## config.mk

```make
export PLATFORM = asap7
export DESIGN_NAME = instr_fetch_unit
export DESIGN_NICKNAME = d
export VERILOG_FILES = /design/src/rtl/fetch_pkg.sv /design/src/rtl/fetch_fifo.sv /design/src/rtl/instr_fetch_unit.sv
export SDC_FILE = /design/constraint.sdc
export NUM_CORES = 1
export LEC_CHECK = 0
export BUFFER_PORTS_ARGS = -buffer_cell BUFx2_ASAP7_75t_R
export CAP_MARGIN = 0
export CORE_ASPECT_RATIO = 1.75
export CORE_UTILIZATION = 25
export CORNER = TC
export CTS_CLUSTER_DIAMETER = 10
export DETAILED_ROUTE_END_ITERATION = 8
export PLACE_DENSITY = 0.41
export SLEW_MARGIN = 20
export SYNTH_ARGS = -nofsm -noshare
export SYNTH_HDL_FRONTEND = slang
export SYNTH_HIERARCHICAL = 1
export SYNTH_MINIMUM_KEEP_SIZE = 0
export SYNTH_SLANG_ARGS = --single-unit
```

## constraint.sdc

```tcl
# times in ps, capacitances in fF
create_clock -name clk -period 590 [get_ports clk]
set_clock_uncertainty 10 [all_clocks]
set_input_delay 59 -clock clk [delete_from_list [all_inputs] [get_ports clk]]
set_output_delay 59 -clock clk [all_outputs]
set_load 2 [all_outputs]
```

## src/rtl/fetch_pkg.sv

```systemverilog
// fetch_pkg: shared constants and types for the instruction fetch unit.
package fetch_pkg;
  localparam int FETCH_XLEN = 32;
  localparam logic [31:0] NOP_INSTR = 32'h0000_0013;
  typedef enum logic {RUN, DRAIN} fetch_state_e;
  typedef struct packed {
    logic [FETCH_XLEN-1:0] pc;
    logic [FETCH_XLEN-1:0] instr;
    logic                  misalign;
  } fetch_entry_t;
endpackage

```

## src/rtl/fetch_fifo.sv

```systemverilog
// fetch_fifo: synchronous FIFO with wrap-bit pointers, simultaneous push/pop and a synchronous clear.
module fetch_fifo #(
  parameter int DEPTH = 4,
  parameter int W = 32
) (
  input  logic                   clk,
  input  logic                   reset,
  input  logic                   clr,
  input  logic                   push,
  input  logic [W-1:0]           din,
  input  logic                   pop,
  output logic [W-1:0]           dout,
  output logic                   full,
  output logic                   empty,
  output logic [$clog2(DEPTH):0] count
);
  localparam int AW = $clog2(DEPTH);
  logic [W-1:0] r_mem [DEPTH];
  logic [AW:0] r_wptr, r_rptr;
  logic w_push, w_pop;
  assign count = r_wptr - r_rptr;
  assign empty = r_wptr == r_rptr;
  assign full = count[AW];
  assign w_pop = pop && !empty;
  assign w_push = push && (!full || w_pop);
  assign dout = r_mem[r_rptr[AW-1:0]];
  always_ff @(posedge clk or negedge reset) begin
    if (!reset) begin
      r_wptr <= '0;
      r_rptr <= '0;
    end else if (clr) begin
      r_wptr <= '0;
      r_rptr <= '0;
    end else begin
      if (w_push) r_wptr <= r_wptr + 1'b1;
      if (w_pop) r_rptr <= r_rptr + 1'b1;
    end
  end
  always_ff @(posedge clk) begin
    if (w_push) r_mem[r_wptr[AW-1:0]] <= din;
  end
endmodule

```

## src/rtl/instr_fetch_unit.sv

```systemverilog
// instr_fetch_unit: in-order imem fetch with tag queue, output FIFO, misalign side slot and flush drain.
// Optional FETCH_PERF_EN adds perf_fetched / perf_stall counters.
module instr_fetch_unit
  import fetch_pkg::*;
#(
  parameter int DEPTH = 4,
  parameter int XLEN = FETCH_XLEN
) (
  input  logic            clk,
  input  logic            reset,
  input  logic [XLEN-1:0] pc_addr,
  input  logic            pc_valid,
  output logic            pc_ready,
  input  logic            flush,
  output logic            imem_req_valid,
  input  logic            imem_req_ready,
  output logic [XLEN-1:0] imem_req_addr,
  input  logic            imem_rsp_valid,
  input  logic [XLEN-1:0] imem_rsp_data,
  output logic            if_valid,
  input  logic            if_ready,
  output logic [XLEN-1:0] if_pc,
  output logic [XLEN-1:0] if_instr,
  output logic            if_misalign
`ifdef FETCH_PERF_EN
  ,
  output logic [31:0]     perf_fetched,
  output logic [31:0]     perf_stall
`endif
);
  localparam int AW = $clog2(DEPTH);
  fetch_state_e r_state, w_state_nx;
  fetch_entry_t r_slot, w_fin, w_head;
  logic [AW:0] r_out, r_drop, w_tcnt, w_fcnt, w_inflight;
  logic [XLEN-1:0] w_tag;
  logic r_slot_v, w_issue, w_fire, w_rsp, w_mis, w_mis_take, w_slot_push, w_fpush;
  logic w_tfull, w_tempty, w_ffull, w_fempty, w_pop;
  assign w_mis = pc_addr[1:0] != 2'b00;
  assign w_rsp = imem_rsp_valid && r_out != '0;
  assign w_inflight = r_out - {{AW{1'b0}}, w_rsp};
  assign w_fire = imem_req_valid && imem_req_ready;
  assign w_mis_take = pc_valid && pc_ready && w_mis;
  assign w_slot_push = r_slot_v && r_out == '0 && !flush;
  assign w_fpush = (w_rsp && r_state == RUN && !flush) || w_slot_push;
  assign w_fin = w_slot_push ? r_slot : '{pc: w_tag, instr: imem_rsp_data, misalign: 1'b0};
  assign w_pop = if_valid && if_ready;
  always_ff @(posedge clk or negedge reset) begin
    if (!reset) r_state <= RUN;
    else r_state <= w_state_nx;
  end
  always_comb begin
    w_state_nx = r_state == RUN ? ((flush && w_inflight != '0) ? DRAIN : RUN)
                                : ((w_rsp && r_drop == (AW+1)'(1)) ? RUN : DRAIN);
  end
  always_comb begin
    w_issue = reset && r_state == RUN && !flush && !r_slot_v &&
              (({1'b0, r_out} + {1'b0, w_fcnt}) < (AW+2)'(DEPTH));
    pc_ready = w_issue && imem_req_ready;
    imem_req_valid = w_issue && pc_valid && !w_mis;
    imem_req_addr = reset ? {pc_addr[XLEN-1:2], 2'b00} : '0;
  end
  // drop_cnt tracks in-flight words owed to a flushed stream; it mirrors r_out while draining
  always_ff @(posedge clk or negedge reset) begin
    if (!reset) begin
      r_out <= '0;
      r_drop <= '0;
      r_slot_v <= 1'b0;
      r_slot <= '0;
    end else begin
      r_out <= r_out + {{AW{1'b0}}, w_fire} - {{AW{1'b0}}, w_rsp};
      r_drop <= r_state == RUN ? (flush ? w_inflight : '0) : r_drop - {{AW{1'b0}}, w_rsp};
      r_slot_v <= (flush || w_slot_push) ? 1'b0 : (r_slot_v || w_mis_take);
      if (w_mis_take) r_slot <= '{pc: pc_addr, instr: NOP_INSTR, misalign: 1'b1};
    end
  end
  fetch_fifo #(.DEPTH(DEPTH), .W(XLEN)) u_tagq (
    .clk(clk), .reset(reset), .clr(flush), .push(w_fire), .din(pc_addr),
    .pop(w_rsp && r_state == RUN), .dout(w_tag), .full(w_tfull), .empty(w_tempty), .count(w_tcnt)
  );
  fetch_fifo #(.DEPTH(DEPTH), .W($bits(fetch_entry_t))) u_outq (
    .clk(clk), .reset(reset), .clr(flush), .push(w_fpush), .din(w_fin),
    .pop(w_pop), .dout(w_head), .full(w_ffull), .empty(w_fempty), .count(w_fcnt)
  );
  assign if_valid = !w_fempty;
  assign if_pc = if_valid ? w_head.pc : '0;
  assign if_instr = if_valid ? w_head.instr : '0;
  assign if_misalign = if_valid && w_head.misalign;
`ifdef FETCH_PERF_EN
  always_ff @(posedge clk or negedge reset) begin
    if (!reset) begin
      perf_fetched <= '0;
      perf_stall <= '0;
    end else begin
      if (w_pop) perf_fetched <= perf_fetched + 32'd1;
      if (pc_valid && !pc_ready) perf_stall <= perf_stall + 32'd1;
    end
  end
`endif
  a_rsp_orphan: assert property (@(posedge clk) disable iff (!reset) !(imem_rsp_valid && r_out == '0));
  a_tag_track: assert property (@(posedge clk) disable iff (!reset) (r_state == RUN) |-> (w_tcnt == r_out));
  a_tag_nonempty: assert property (@(posedge clk) disable iff (!reset) !(w_rsp && r_state == RUN && w_tempty));
  a_tag_room: assert property (@(posedge clk) disable iff (!reset) !(w_fire && w_tfull));
  a_fifo_room: assert property (@(posedge clk) disable iff (!reset) !(w_fpush && w_ffull && !w_pop));
endmodule

```

==> results of run 1 <==
==> power groups by stage <==
stage	clock network (mW)	logic [mW]	registers, mW
after floorplan	0	0.437	1.19
after global placement	0	0.491	1.21
after detailed placement	0	0.495	1.21
after CTS	0.901	0.503	1.18
after global routing	0.925	0.529	1.18
final	0.890	0.497	1.18
==> area by class of cell <==
| type | instances | share of cell area [%] |
|---|---|---|
| well taps | 451 | 3.56 |
| multi-input cells | 1644 | 44.7 |
| repair buffers | 257 | 5.90 |
| flip-flops and latches | 441 | 36.1 |
| tie cells | 55 | 0.652 |
| inverters | 412 | 4.89 |
| clock buffers | 43 | 3.86 |
| clock inverters | 6 | 0.312 |
==> state kept, by name, summed over array words and instances, names as in the netlist <==
| signal | flops |
|---|---|
| u_outq/r_mem | 260 |
| u_tagq/r_mem | 128 |
| r_slot | 33 |
| r_drop | 3 |
| r_out | 3 |
| u_outq/r_rptr | 3 |
| u_outq/r_wptr | 3 |
| u_tagq/r_rptr | 3 |
| u_tagq/r_wptr | 3 |
| r_slot_v | 1 |
| r_state | 1 |
==> timing repair <==
action / CTS / global route
hold buffers: 37 / 0
setup buffers: 0 / 1
setup endpoints to repair: 0 / 9
endpoints found under the hold margin: 32 / 0
resized for setup: 0 / 1
==> worst max path at each step <==
stage                                            start                             to  slack, ps
after global routing      u_outq/r_rptr[1]$_DFFE_PN0P_                   if_instr[28]         14
after detailed placement  u_outq/r_wptr[0]$_DFFE_PN0P_  u_tagq/r_mem[0][26]$_DFFE_PP_        110
after global placement    u_outq/r_wptr[0]$_DFFE_PN0P_  u_tagq/r_mem[0][27]$_DFFE_PP_        107
final                     u_outq/r_rptr[1]$_DFFE_PN0P_                   if_instr[28]         35
after floorplan           u_outq/r_rptr[0]$_DFFE_PN0P_   u_tagq/r_wptr[2]$_DFFE_PN0P_         24
after CTS                 u_outq/r_rptr[1]$_DFFE_PN0P_                      if_pc[10]         24
==> routing by layer <==
layer / vias to the layer above / track usage, % / wire (um)
M5: 0 / 0.955 / 135
M6: 0 / 0 / 0
M2: 14126 / 16.5 / 3770
M7: - / 0 / 0
M4: 110 / 1.16 / 637
M3: 1137 / 15.4 / 4780
M1: 9448 / - / -
==> per-stage QoR <==
step                      cells  hold WS [ps]  setup slack [ps]  cell area (sq um)
after floorplan            2820          27.8              23.8                343
after global placement     3218          54.8               107                349
after detailed placement   3218          54.7               110                349
after CTS                  3304         0.259              24.4                367
after global routing       3309          3.77              14.4                369
final                      3309          8.64              35.1                369
==> worst register-to-register path, stage by stage (launching register included) <==
cell,delay [ps]
DFFASRHQNx1,81
NAND2x1,27
FAx1,24
XNOR2x2,36
INVx1,13
INVx1,14
AND5x1,42
OA21x2,28
AND2x2,32
AND3x1,34
OAI21x1,40
BUFx6f,48
AO21x1,53
==> flow_summary.yaml, run 1 <==
critical_path:
  cp-end-kind: "output port"
  rr_worst_depth: 12
  critPathTopFamily: "buffers and inverters"
  r2r_start: "u_outq/r_wptr[0]$_DFFE_PN0P_"
  cp_slowest_cell: "DFFASRHQNx1"
  crit_chain: "BUFx12f -> BUFx6f -> BUFx24 -> NAND2x1 -> OA211x2 -> AO21x1 -> AND2x2 -> BUFx2"
  cp_slowest_stage_delay_ps: 72
  crit_buf_inv: 4
  cp_num_cells: 8
  required_ps: 521
  worstSetupPathType: "flip-flop to output port"
  reg2reg_setup_slack_ps: 100
  worstPathMaxFanout: 96
  cp-start-kind: "flip-flop"
  cp.arrival_ps: 486
  rr_endpoint: "u_tagq/r_mem[0][29]$_DFFE_PP_"
routing:
  drc: 0
  dr.pass1.iters: 4
  ant_nets: 0
  drt_iter0_drc: 565
  num_vias: 24821
  wl_per_cell_um: 2.82
  viasPerCell: 7.50
  wirelength_um: 9320
clock_network:
  clkLatencyLatePin_ps: 86
  cts_num_sinks: 441
  h-tree-depth: 1
  clk_pin_slew_ps: 23
  cts_tree: "done"
  root_buffer: "BUFx16f"
  numCtsBuffers: 27
  cts_buffer_depth: 3
placed_design:
  hpwl_um: 5380
  io_buffers: 168
  gp_congestion: 0.533
final_layout:
  nNetsFinal: 2912
  final_cell_mix: "490 x OA211x2, 410 x INVx1, 391 x AO21x1"
  fillers: 6139
  mostFrequentLayoutCell: "OA211x2"
  syn_to_final_growth_pct: 8.29
  multi_input_area_sq_um: 165
  utilization_pct: 27.2
  drive_gt1_share_pct: 42.7
  diodes: 0
  regArea_sq_um: 133
timing:
  tightest_slew_ps: 215
  setup_viol: 0
  layout_worst_path_cycle_share_pct: 94.1
  slew_viol_final: 0
  fmax_ghz: 1.80
  hold_violations: 0
  min_period_ps: 555
  final.setup.tns_ps: 0
  relSlewSlack_pct: 32.8
  rsz0062_at_grt: "false"
floorplan:
  fp.dieH_um: 50.8
  initial_core_util_pct: 25.2
  chipWidth_um: 29.9
  die_area_sq_um: 1520
  fp.coreArea_sq_um: 1350
  pin_count: 171
  rows: 180
pwr:
  ir_worst_vdd_mv: 2.46
  power_frac_seq_pct: 45.9
  power.internal_mw: 1.91
  finalPower_mw: 2.56
  p_clk_share_pct: 34.7
  swShare_pct: 25.3
  p_switching_mw: 0.649
  p_comb_share_pct: 19.4
  p_leak_nw: 394
  p_per_area_nw_per_um2: 6950
min_path:
  hold_path_end: "r_slot[47]$_DFFE_PN0P_"
  hold_depth: 3
  min_from: "pc_addr[14]"
  hold_path_class: "primary input to flip-flop"
global_routing:
  grt_pass1_vias: 22360
  grt_usage_pct: 7.06
  grt_pass1_wl_um: 13500
  grt_overflow: 0
  grt_max_degree: 269
synth:
  syn_inst: 2769
  ys_warn_count: 34
  synth_area_sq_um: 341
  avgSynthCellArea_sq_um: 0.123
flow_run:
  maxCapViolCount: 0
status:
  status: "completed"
(Power assumes the default switching activity.)
==> run 2, diff against run 1 <==
--- a/config.mk
+++ b/config.mk
@@ -7,12 +7,15 @@
 export LEC_CHECK = 0
 export BUFFER_PORTS_ARGS = -buffer_cell BUFx2_ASAP7_75t_R
 export CAP_MARGIN = 0
+export CELL_PAD_IN_SITES_DETAIL_PLACEMENT = 1
+export CELL_PAD_IN_SITES_GLOBAL_PLACEMENT = 2
 export CORE_ASPECT_RATIO = 1.75
-export CORE_UTILIZATION = 25
+export CORE_UTILIZATION = 36
 export CORNER = TC
 export CTS_CLUSTER_DIAMETER = 10
 export DETAILED_ROUTE_END_ITERATION = 8
-export PLACE_DENSITY = 0.41
+export GPL_ROUTABILITY_DRIVEN = 0
+export PLACE_DENSITY = 0.76
 export SLEW_MARGIN = 20
 export SYNTH_ARGS = -nofsm -noshare
 export SYNTH_HDL_FRONTEND = slang
==> run 2 against run 1 <==
Net effect: sequential share of layout area increased by 0.75 points; maximum frequency increased by 3.0%; register-to-register slack worse by 33 ps; die area down 29%; combinational power about the same; clock power fell by 26%; non-clock buffer count increased by 27.
==> flow_summary.yaml, run 2 (same netlist as run 1, synthesis figures left out) <==
critical_path:
  worstSetupPathType: "flip-flop to output port"
  required_ps: 521
  worstPathMaxFanout: 81
  cp_slowest_stage_delay_ps: 85
  crit_buf_inv: 4
  cp_common_cell: "BUFx24"
  crit_chain: "BUFx10 -> BUFx24 -> BUFx24 -> NAND2x1 -> OA211x2 -> AO21x1 -> AND2x2 -> BUFx2"
  cp-end-kind: "output port"
  cp_slowest_cell: "DFFASRHQNx1"
  critPathTopFamily: "buffers and inverters"
  cp-start-kind: "flip-flop"
  cp.arrival_ps: 470
min_path:
  hold_path_class: "primary input to flip-flop"
floorplan:
  rows: 150
  pin_count: 171
  fp.coreArea_sq_um: 940
  die_area_sq_um: 1080
  chipWidth_um: 25.3
  initial_core_util_pct: 36.2
  fp.dieH_um: 42.7
global_routing:
  grt_max_degree: 200
  grt_pass1_vias: 23762
  grt_usage_pct: 9.49
  grt_overflow: 0
  grt_pass1_wl_um: 13200
clock_network:
  ctsResizeCount: 0
  numCtsBuffers: 24
  cts_tree: "done"
  cts_num_sinks: 441
  cts_buffer_depth: 3
  h-tree-depth: 1
  postCtsHoldBufs: 71
  clk_pin_slew_ps: 25
  cts_setup_buffers: 0
  root_buffer: "BUFx8"
  clkLatencyLatePin_ps: 101
placed_design:
  dp_cells: 3061
  pre_cts_ws_ps: 98.7
  io_buffers: 168
  hpwl_um: 4870
final_layout:
  diodes: 0
  syn_to_final_growth_pct: 6.10
  largest_reg_flops: 260
  drive_gt1_share_pct: 43.2
  final_cell_mix: "490 x OA211x2, 410 x INVx1, 391 x AO21x1"
  fillers: 5658
  utilization_pct: 38.4
  nNetsFinal: 2936
  mostFrequentLayoutCell: "OA211x2"
  layout.cells.non_filler: 3180
pwr:
  p_leak_nw: 386
  ir_worst_vdd_mv: 2.34
  p_per_area_nw_per_um2: 6460
routing:
  viasPerCell: 7.84
  wl_per_cell_um: 2.74
  drt_iter0_drc: 653
  dr.pass1.iters: 4
  num_vias: 24927
  ant_nets: 0
  drc: 0
  wirelength_um: 8730
flow_run:
  maxCapViolCount: 0
timing:
  fmax_ghz: 1.86
  fin_ws_ps: 51.2
  holdWs_ps: 9.22
  relSlewSlack_pct: 28.2
  hold_violations: 0
  min_period_ps: 539
  setup_viol: 0
  rsz0062_at_grt: "false"
  slew_viol_final: 0
  final.setup.tns_ps: 0
  layout_worst_path_cycle_share_pct: 91.3
  tightest_slew_ps: 230
status:
  status: "completed"
run 2: cell count changes in the layout (fill, tap and decap cells not counted), sizes merged:
| cell | before | now |
|---|---|---|
| BUF | 300 | 322 |
| CKINVDC | 2 | 1 |
| INV | 416 | 417 |
run 2: final cells by class:
class	instances	area, sq um	area share (%)
Multi-Input combinational cell	1644	165	45.6
Sequential cell	441	133	36.9
Timing Repair Buffer	284	23.8	6.57
Inverter	412	18.1	4.99
Clock buffer	38	9.64	2.67
Tap cell	300	8.75	2.42
Tie cell	55	2.41	0.666
Clock inverter	6	0.685	0.190
run 2: final timing paths:
kind	start	end	slack, ps	cells after the start
worst max-delay path	u_outq/r_rptr[1]$_DFFE_PN0P_	if_instr[6]	51	8
worst min-delay path	pc_addr[16]	r_slot[49]$_DFFE_PN0P_	9	4
worst max register to register	u_outq/r_wptr[0]$_DFFE_PN0P_	u_outq/r_mem[1][37]$_DFFE_PP_	67	9
worst min register to register	u_tagq/r_mem[3][5]$_DFFE_PP_	u_tagq/r_mem[3][5]$_DFFE_PP_	55	2
max in group asynchronous	reset	r_slot[59]$_DFFE_PN0P_	477	4
min in group asynchronous	reset	r_slot[39]$_DFFE_PN0P_	19	4
run 2: metrics by stage:
stage                     total power, mW  cell area [sq um]
after floorplan                      1.63                343
after global placement               1.69                344
after global routing                 2.40                361
after CTS                            2.35                360
final                                2.33                361
after detailed placement             1.70                344
run 2: metal layers:
| metal | wire length [um] | track usage (%) | vias up | part of all wire (%) |
|---|---|---|---|---|
| M1 | - | - | 9494 | - |
| M2 | 3490 | 21.6 | 14305 | 40 |
| M3 | 4550 | 21.4 | 1026 | 52 |
| M4 | 560 | 1.34 | 102 | 6.4 |
| M5 | 126 | 1.26 | 0 | 1.4 |
| M6 | 0 | 0 | 0 | 0 |
| M7 | 0 | 0 | - | 0 |
run 2: report_power, final:
part,internal (mW),total [mW],leakage (nW),switching [mW]
Clock,0.343,0.661,15.3,0.318
Sequential,1.10,1.17,95.1,0.0770
Combinational,0.276,0.499,276,0.223
run 2: tightest hold or removal path: cells and delay by family:
kind | cells | cell delay (ps)
buffers and inverters | 3 | 56
AOI/OAI and AO/OA | 1 | 22
==> run 3, diff against run 2 <==
--- a/config.mk
+++ b/config.mk
@@ -5,15 +5,16 @@
 export SDC_FILE = /design/constraint.sdc
 export NUM_CORES = 1
 export LEC_CHECK = 0
-export BUFFER_PORTS_ARGS = -buffer_cell BUFx2_ASAP7_75t_R
+export ABC_AREA = 1
 export CAP_MARGIN = 0
 export CELL_PAD_IN_SITES_DETAIL_PLACEMENT = 1
 export CELL_PAD_IN_SITES_GLOBAL_PLACEMENT = 2
 export CORE_ASPECT_RATIO = 1.75
-export CORE_UTILIZATION = 36
+export CORE_UTILIZATION = 38
 export CORNER = TC
 export CTS_CLUSTER_DIAMETER = 10
 export DETAILED_ROUTE_END_ITERATION = 8
+export DONT_BUFFER_PORTS = 1
 export GPL_ROUTABILITY_DRIVEN = 0
 export PLACE_DENSITY = 0.76
 export SLEW_MARGIN = 20
==> run 3 against run 2 <==
Net effect: register-to-register slack worse by 13 ps; hold slack better by 2.7 ps; clock power up 31%; utilization up 1.8 points; cell area up 17%; first-iteration DRC count down 59%; largest cell class unchanged.
==> flow_summary.yaml, run 3 <==
status:
  status: "completed"
floorplan:
  rows: 159
  fp.coreArea_sq_um: 1050
  die_area_sq_um: 1200
  initial_core_util_pct: 38.2
  pin_count: 171
  fp.dieH_um: 45.0
  chipWidth_um: 26.6
timing:
  tightest_slew_ps: 240
  slew_viol_final: 0
  holdWs_ps: 11.9
  hold_violations: 0
  fin_ws_ps: 54.2
  setup_viol: 0
  final.setup.tns_ps: 0
  fmax_ghz: 1.87
  relSlewSlack_pct: 25.0
  rsz0062_at_grt: "false"
  layout_worst_path_cycle_share_pct: 90.8
  min_period_ps: 536
clock_network:
  cts_num_sinks: 441
  numCtsBuffers: 26
  clk_pin_slew_ps: 19
  h-tree-depth: 1
  cts_buffer_depth: 3
  cts_setup_buffers: 0
  postCtsHoldBufs: 153
  clkLatencyLatePin_ps: 87
  root_buffer: "BUFx16f"
  cts_tree: "done"
pwr:
  finalPower_mw: 2.86
  p_per_area_nw_per_um2: 6770
  p_leak_nw: 377
  ir_worst_vdd_mv: 2.88
synth:
  avgSynthCellArea_sq_um: 0.124
  synth_area_sq_um: 402
  syn_inst: 3247
  ys_warn_count: 34
final_layout:
  largest_reg_flops: 260
  final_cell_mix: "515 x NAND2x1, 479 x INVx1, 459 x AO21x1"
  multi_input_area_sq_um: 221
  regArea_sq_um: 133
  nNetsFinal: 3358
  syn_to_final_growth_pct: 5.24
  fillers: 6348
  diodes: 0
  mostFrequentLayoutCell: "NAND2x1"
  utilization_pct: 40.2
  layout.cells.non_filler: 3622
  drive_gt1_share_pct: 16.3
  fin_area_sq_um: 423
critical_path:
  worstPathMaxFanout: 61
  cp-start-kind: "flip-flop"
  required_ps: 649
  crit_chain: "NAND2x1 -> FAx1 -> INVx1 -> NOR2x1 -> INVx1 -> OAI21x1 -> NAND3x1 -> NOR2x1 -> OAI21x1 -> BUFx10 -> OAI21x1 -> NAND2x1"
  reg2reg_setup_slack_ps: 54
  cp.arrival_ps: 595
  cp_common_cell: "OAI21x1"
  crit_buf_inv: 3
  rr_endpoint: "u_tagq/r_mem[0][6]$_DFFE_PP_"
  critPathTopFamily: "simple AND/OR/NAND/NOR gates"
  cp-end-kind: "flip-flop"
  r2r_start: "u_outq/r_wptr[0]$_DFFE_PN0P_"
  cp_slowest_cell: "DFFASRHQNx1"
  worstSetupPathType: "flip-flop to flip-flop"
  rr_worst_depth: 12
  cp_slowest_stage_delay_ps: 89
placed_design:
  io_buffers: 0
  dp_cells: 3419
  pre_cts_ws_ps: 78.5
  hpwl_um: 6060
  place_area_sq_um: 395
min_path:
  hold_path_end: "u_outq/r_mem[2][5]$_DFFE_PP_"
  hold_path_class: "primary input to flip-flop"
  hold_depth: 3
  min_from: "imem_rsp_data[4]"
global_routing:
  grt_overflow: 0
  grt_pass1_vias: 26612
  grt_pass1_wl_um: 14800
  grt_usage_pct: 9.74
  grt_max_degree: 133
routing:
  wl_per_cell_um: 2.69
  wirelength_um: 9740
  ant_nets: 0
  drt_iter0_drc: 268
  drc: 0
  viasPerCell: 7.24
  num_vias: 26223
  dr.pass1.iters: 4
flow_run:
  maxCapViolCount: 0
[run 3: layout make-up]
| type | count | share of cell area, % |
|---|---|---|
| tap | 318 | 2.19 |
| clock buffer | 40 | 3.23 |
| multi-input combinational | 2050 | 52.3 |
| clock inverter | 8 | 0.400 |
| inverter | 494 | 5.17 |
| sequential | 441 | 31.5 |
| timing repair buffer | 216 | 4.65 |
| tie | 55 | 0.569 |
[run 3: how the worst max path moves through the flow]
| stage | end | startpoint | slack (ps) | depth (start not counted) |
|---|---|---|---|---|
| final | u_tagq/r_mem[0][6]$_DFFE_PP_ | u_outq/r_wptr[0]$_DFFE_PN0P_ | 54 | 12 |
| after floorplan | u_tagq/r_wptr[1]$_DFFE_PN0P_ | u_outq/r_rptr[0]$_DFFE_PN0P_ | 73 | 20 |
| after global routing | if_pc[10] | u_outq/r_rptr[1]$_DFFE_PN0P_ | 30 | 7 |
| after CTS | if_pc[8] | u_outq/r_rptr[1]$_DFFE_PN0P_ | 45 | 7 |
| after detailed placement | u_outq/r_mem[1][4]$_DFFE_PP_ | u_outq/r_rptr[1]$_DFFE_PN0P_ | 79 | 12 |
| after global placement | u_outq/r_mem[2][29]$_DFFE_PP_ | u_outq/r_rptr[1]$_DFFE_PN0P_ | 90 | 12 |
[run 3: worst reg2reg max path, stage by stage (launching register included)]
cell	delay, ps
DFFASRHQNx1	89
NAND2x1	33
FAx1	64
INVx1	33
NOR2x1	24
INVx1	16
OAI21x1	16
NAND3x1	29
NOR2x1	27
OAI21x1	22
BUFx10	44
OAI21x1	90
NAND2x1	22
[run 3: power breakdown]
group	internal, mW	leakage (nW)	total (mW)	switching, mW
registers	1.13	93.7	1.21	0.0796
clock network	0.522	22.9	0.869	0.347
logic	0.310	260	0.791	0.480
[run 3: layer usage]
layer / wire length, um / vias to the layer above / track usage, % / share of wire [%]
M4: 478 / 96 / 1.21 / 4.9
M1: - / 10242 / - / -
M5: 147 / 0 / 1.27 / 1.5
M3: 5470 / 761 / 23.6 / 56
M7: 0 / - / 0 / 0
M6: 0 / 0 / 0 / 0
M2: 3640 / 15124 / 20.3 / 37
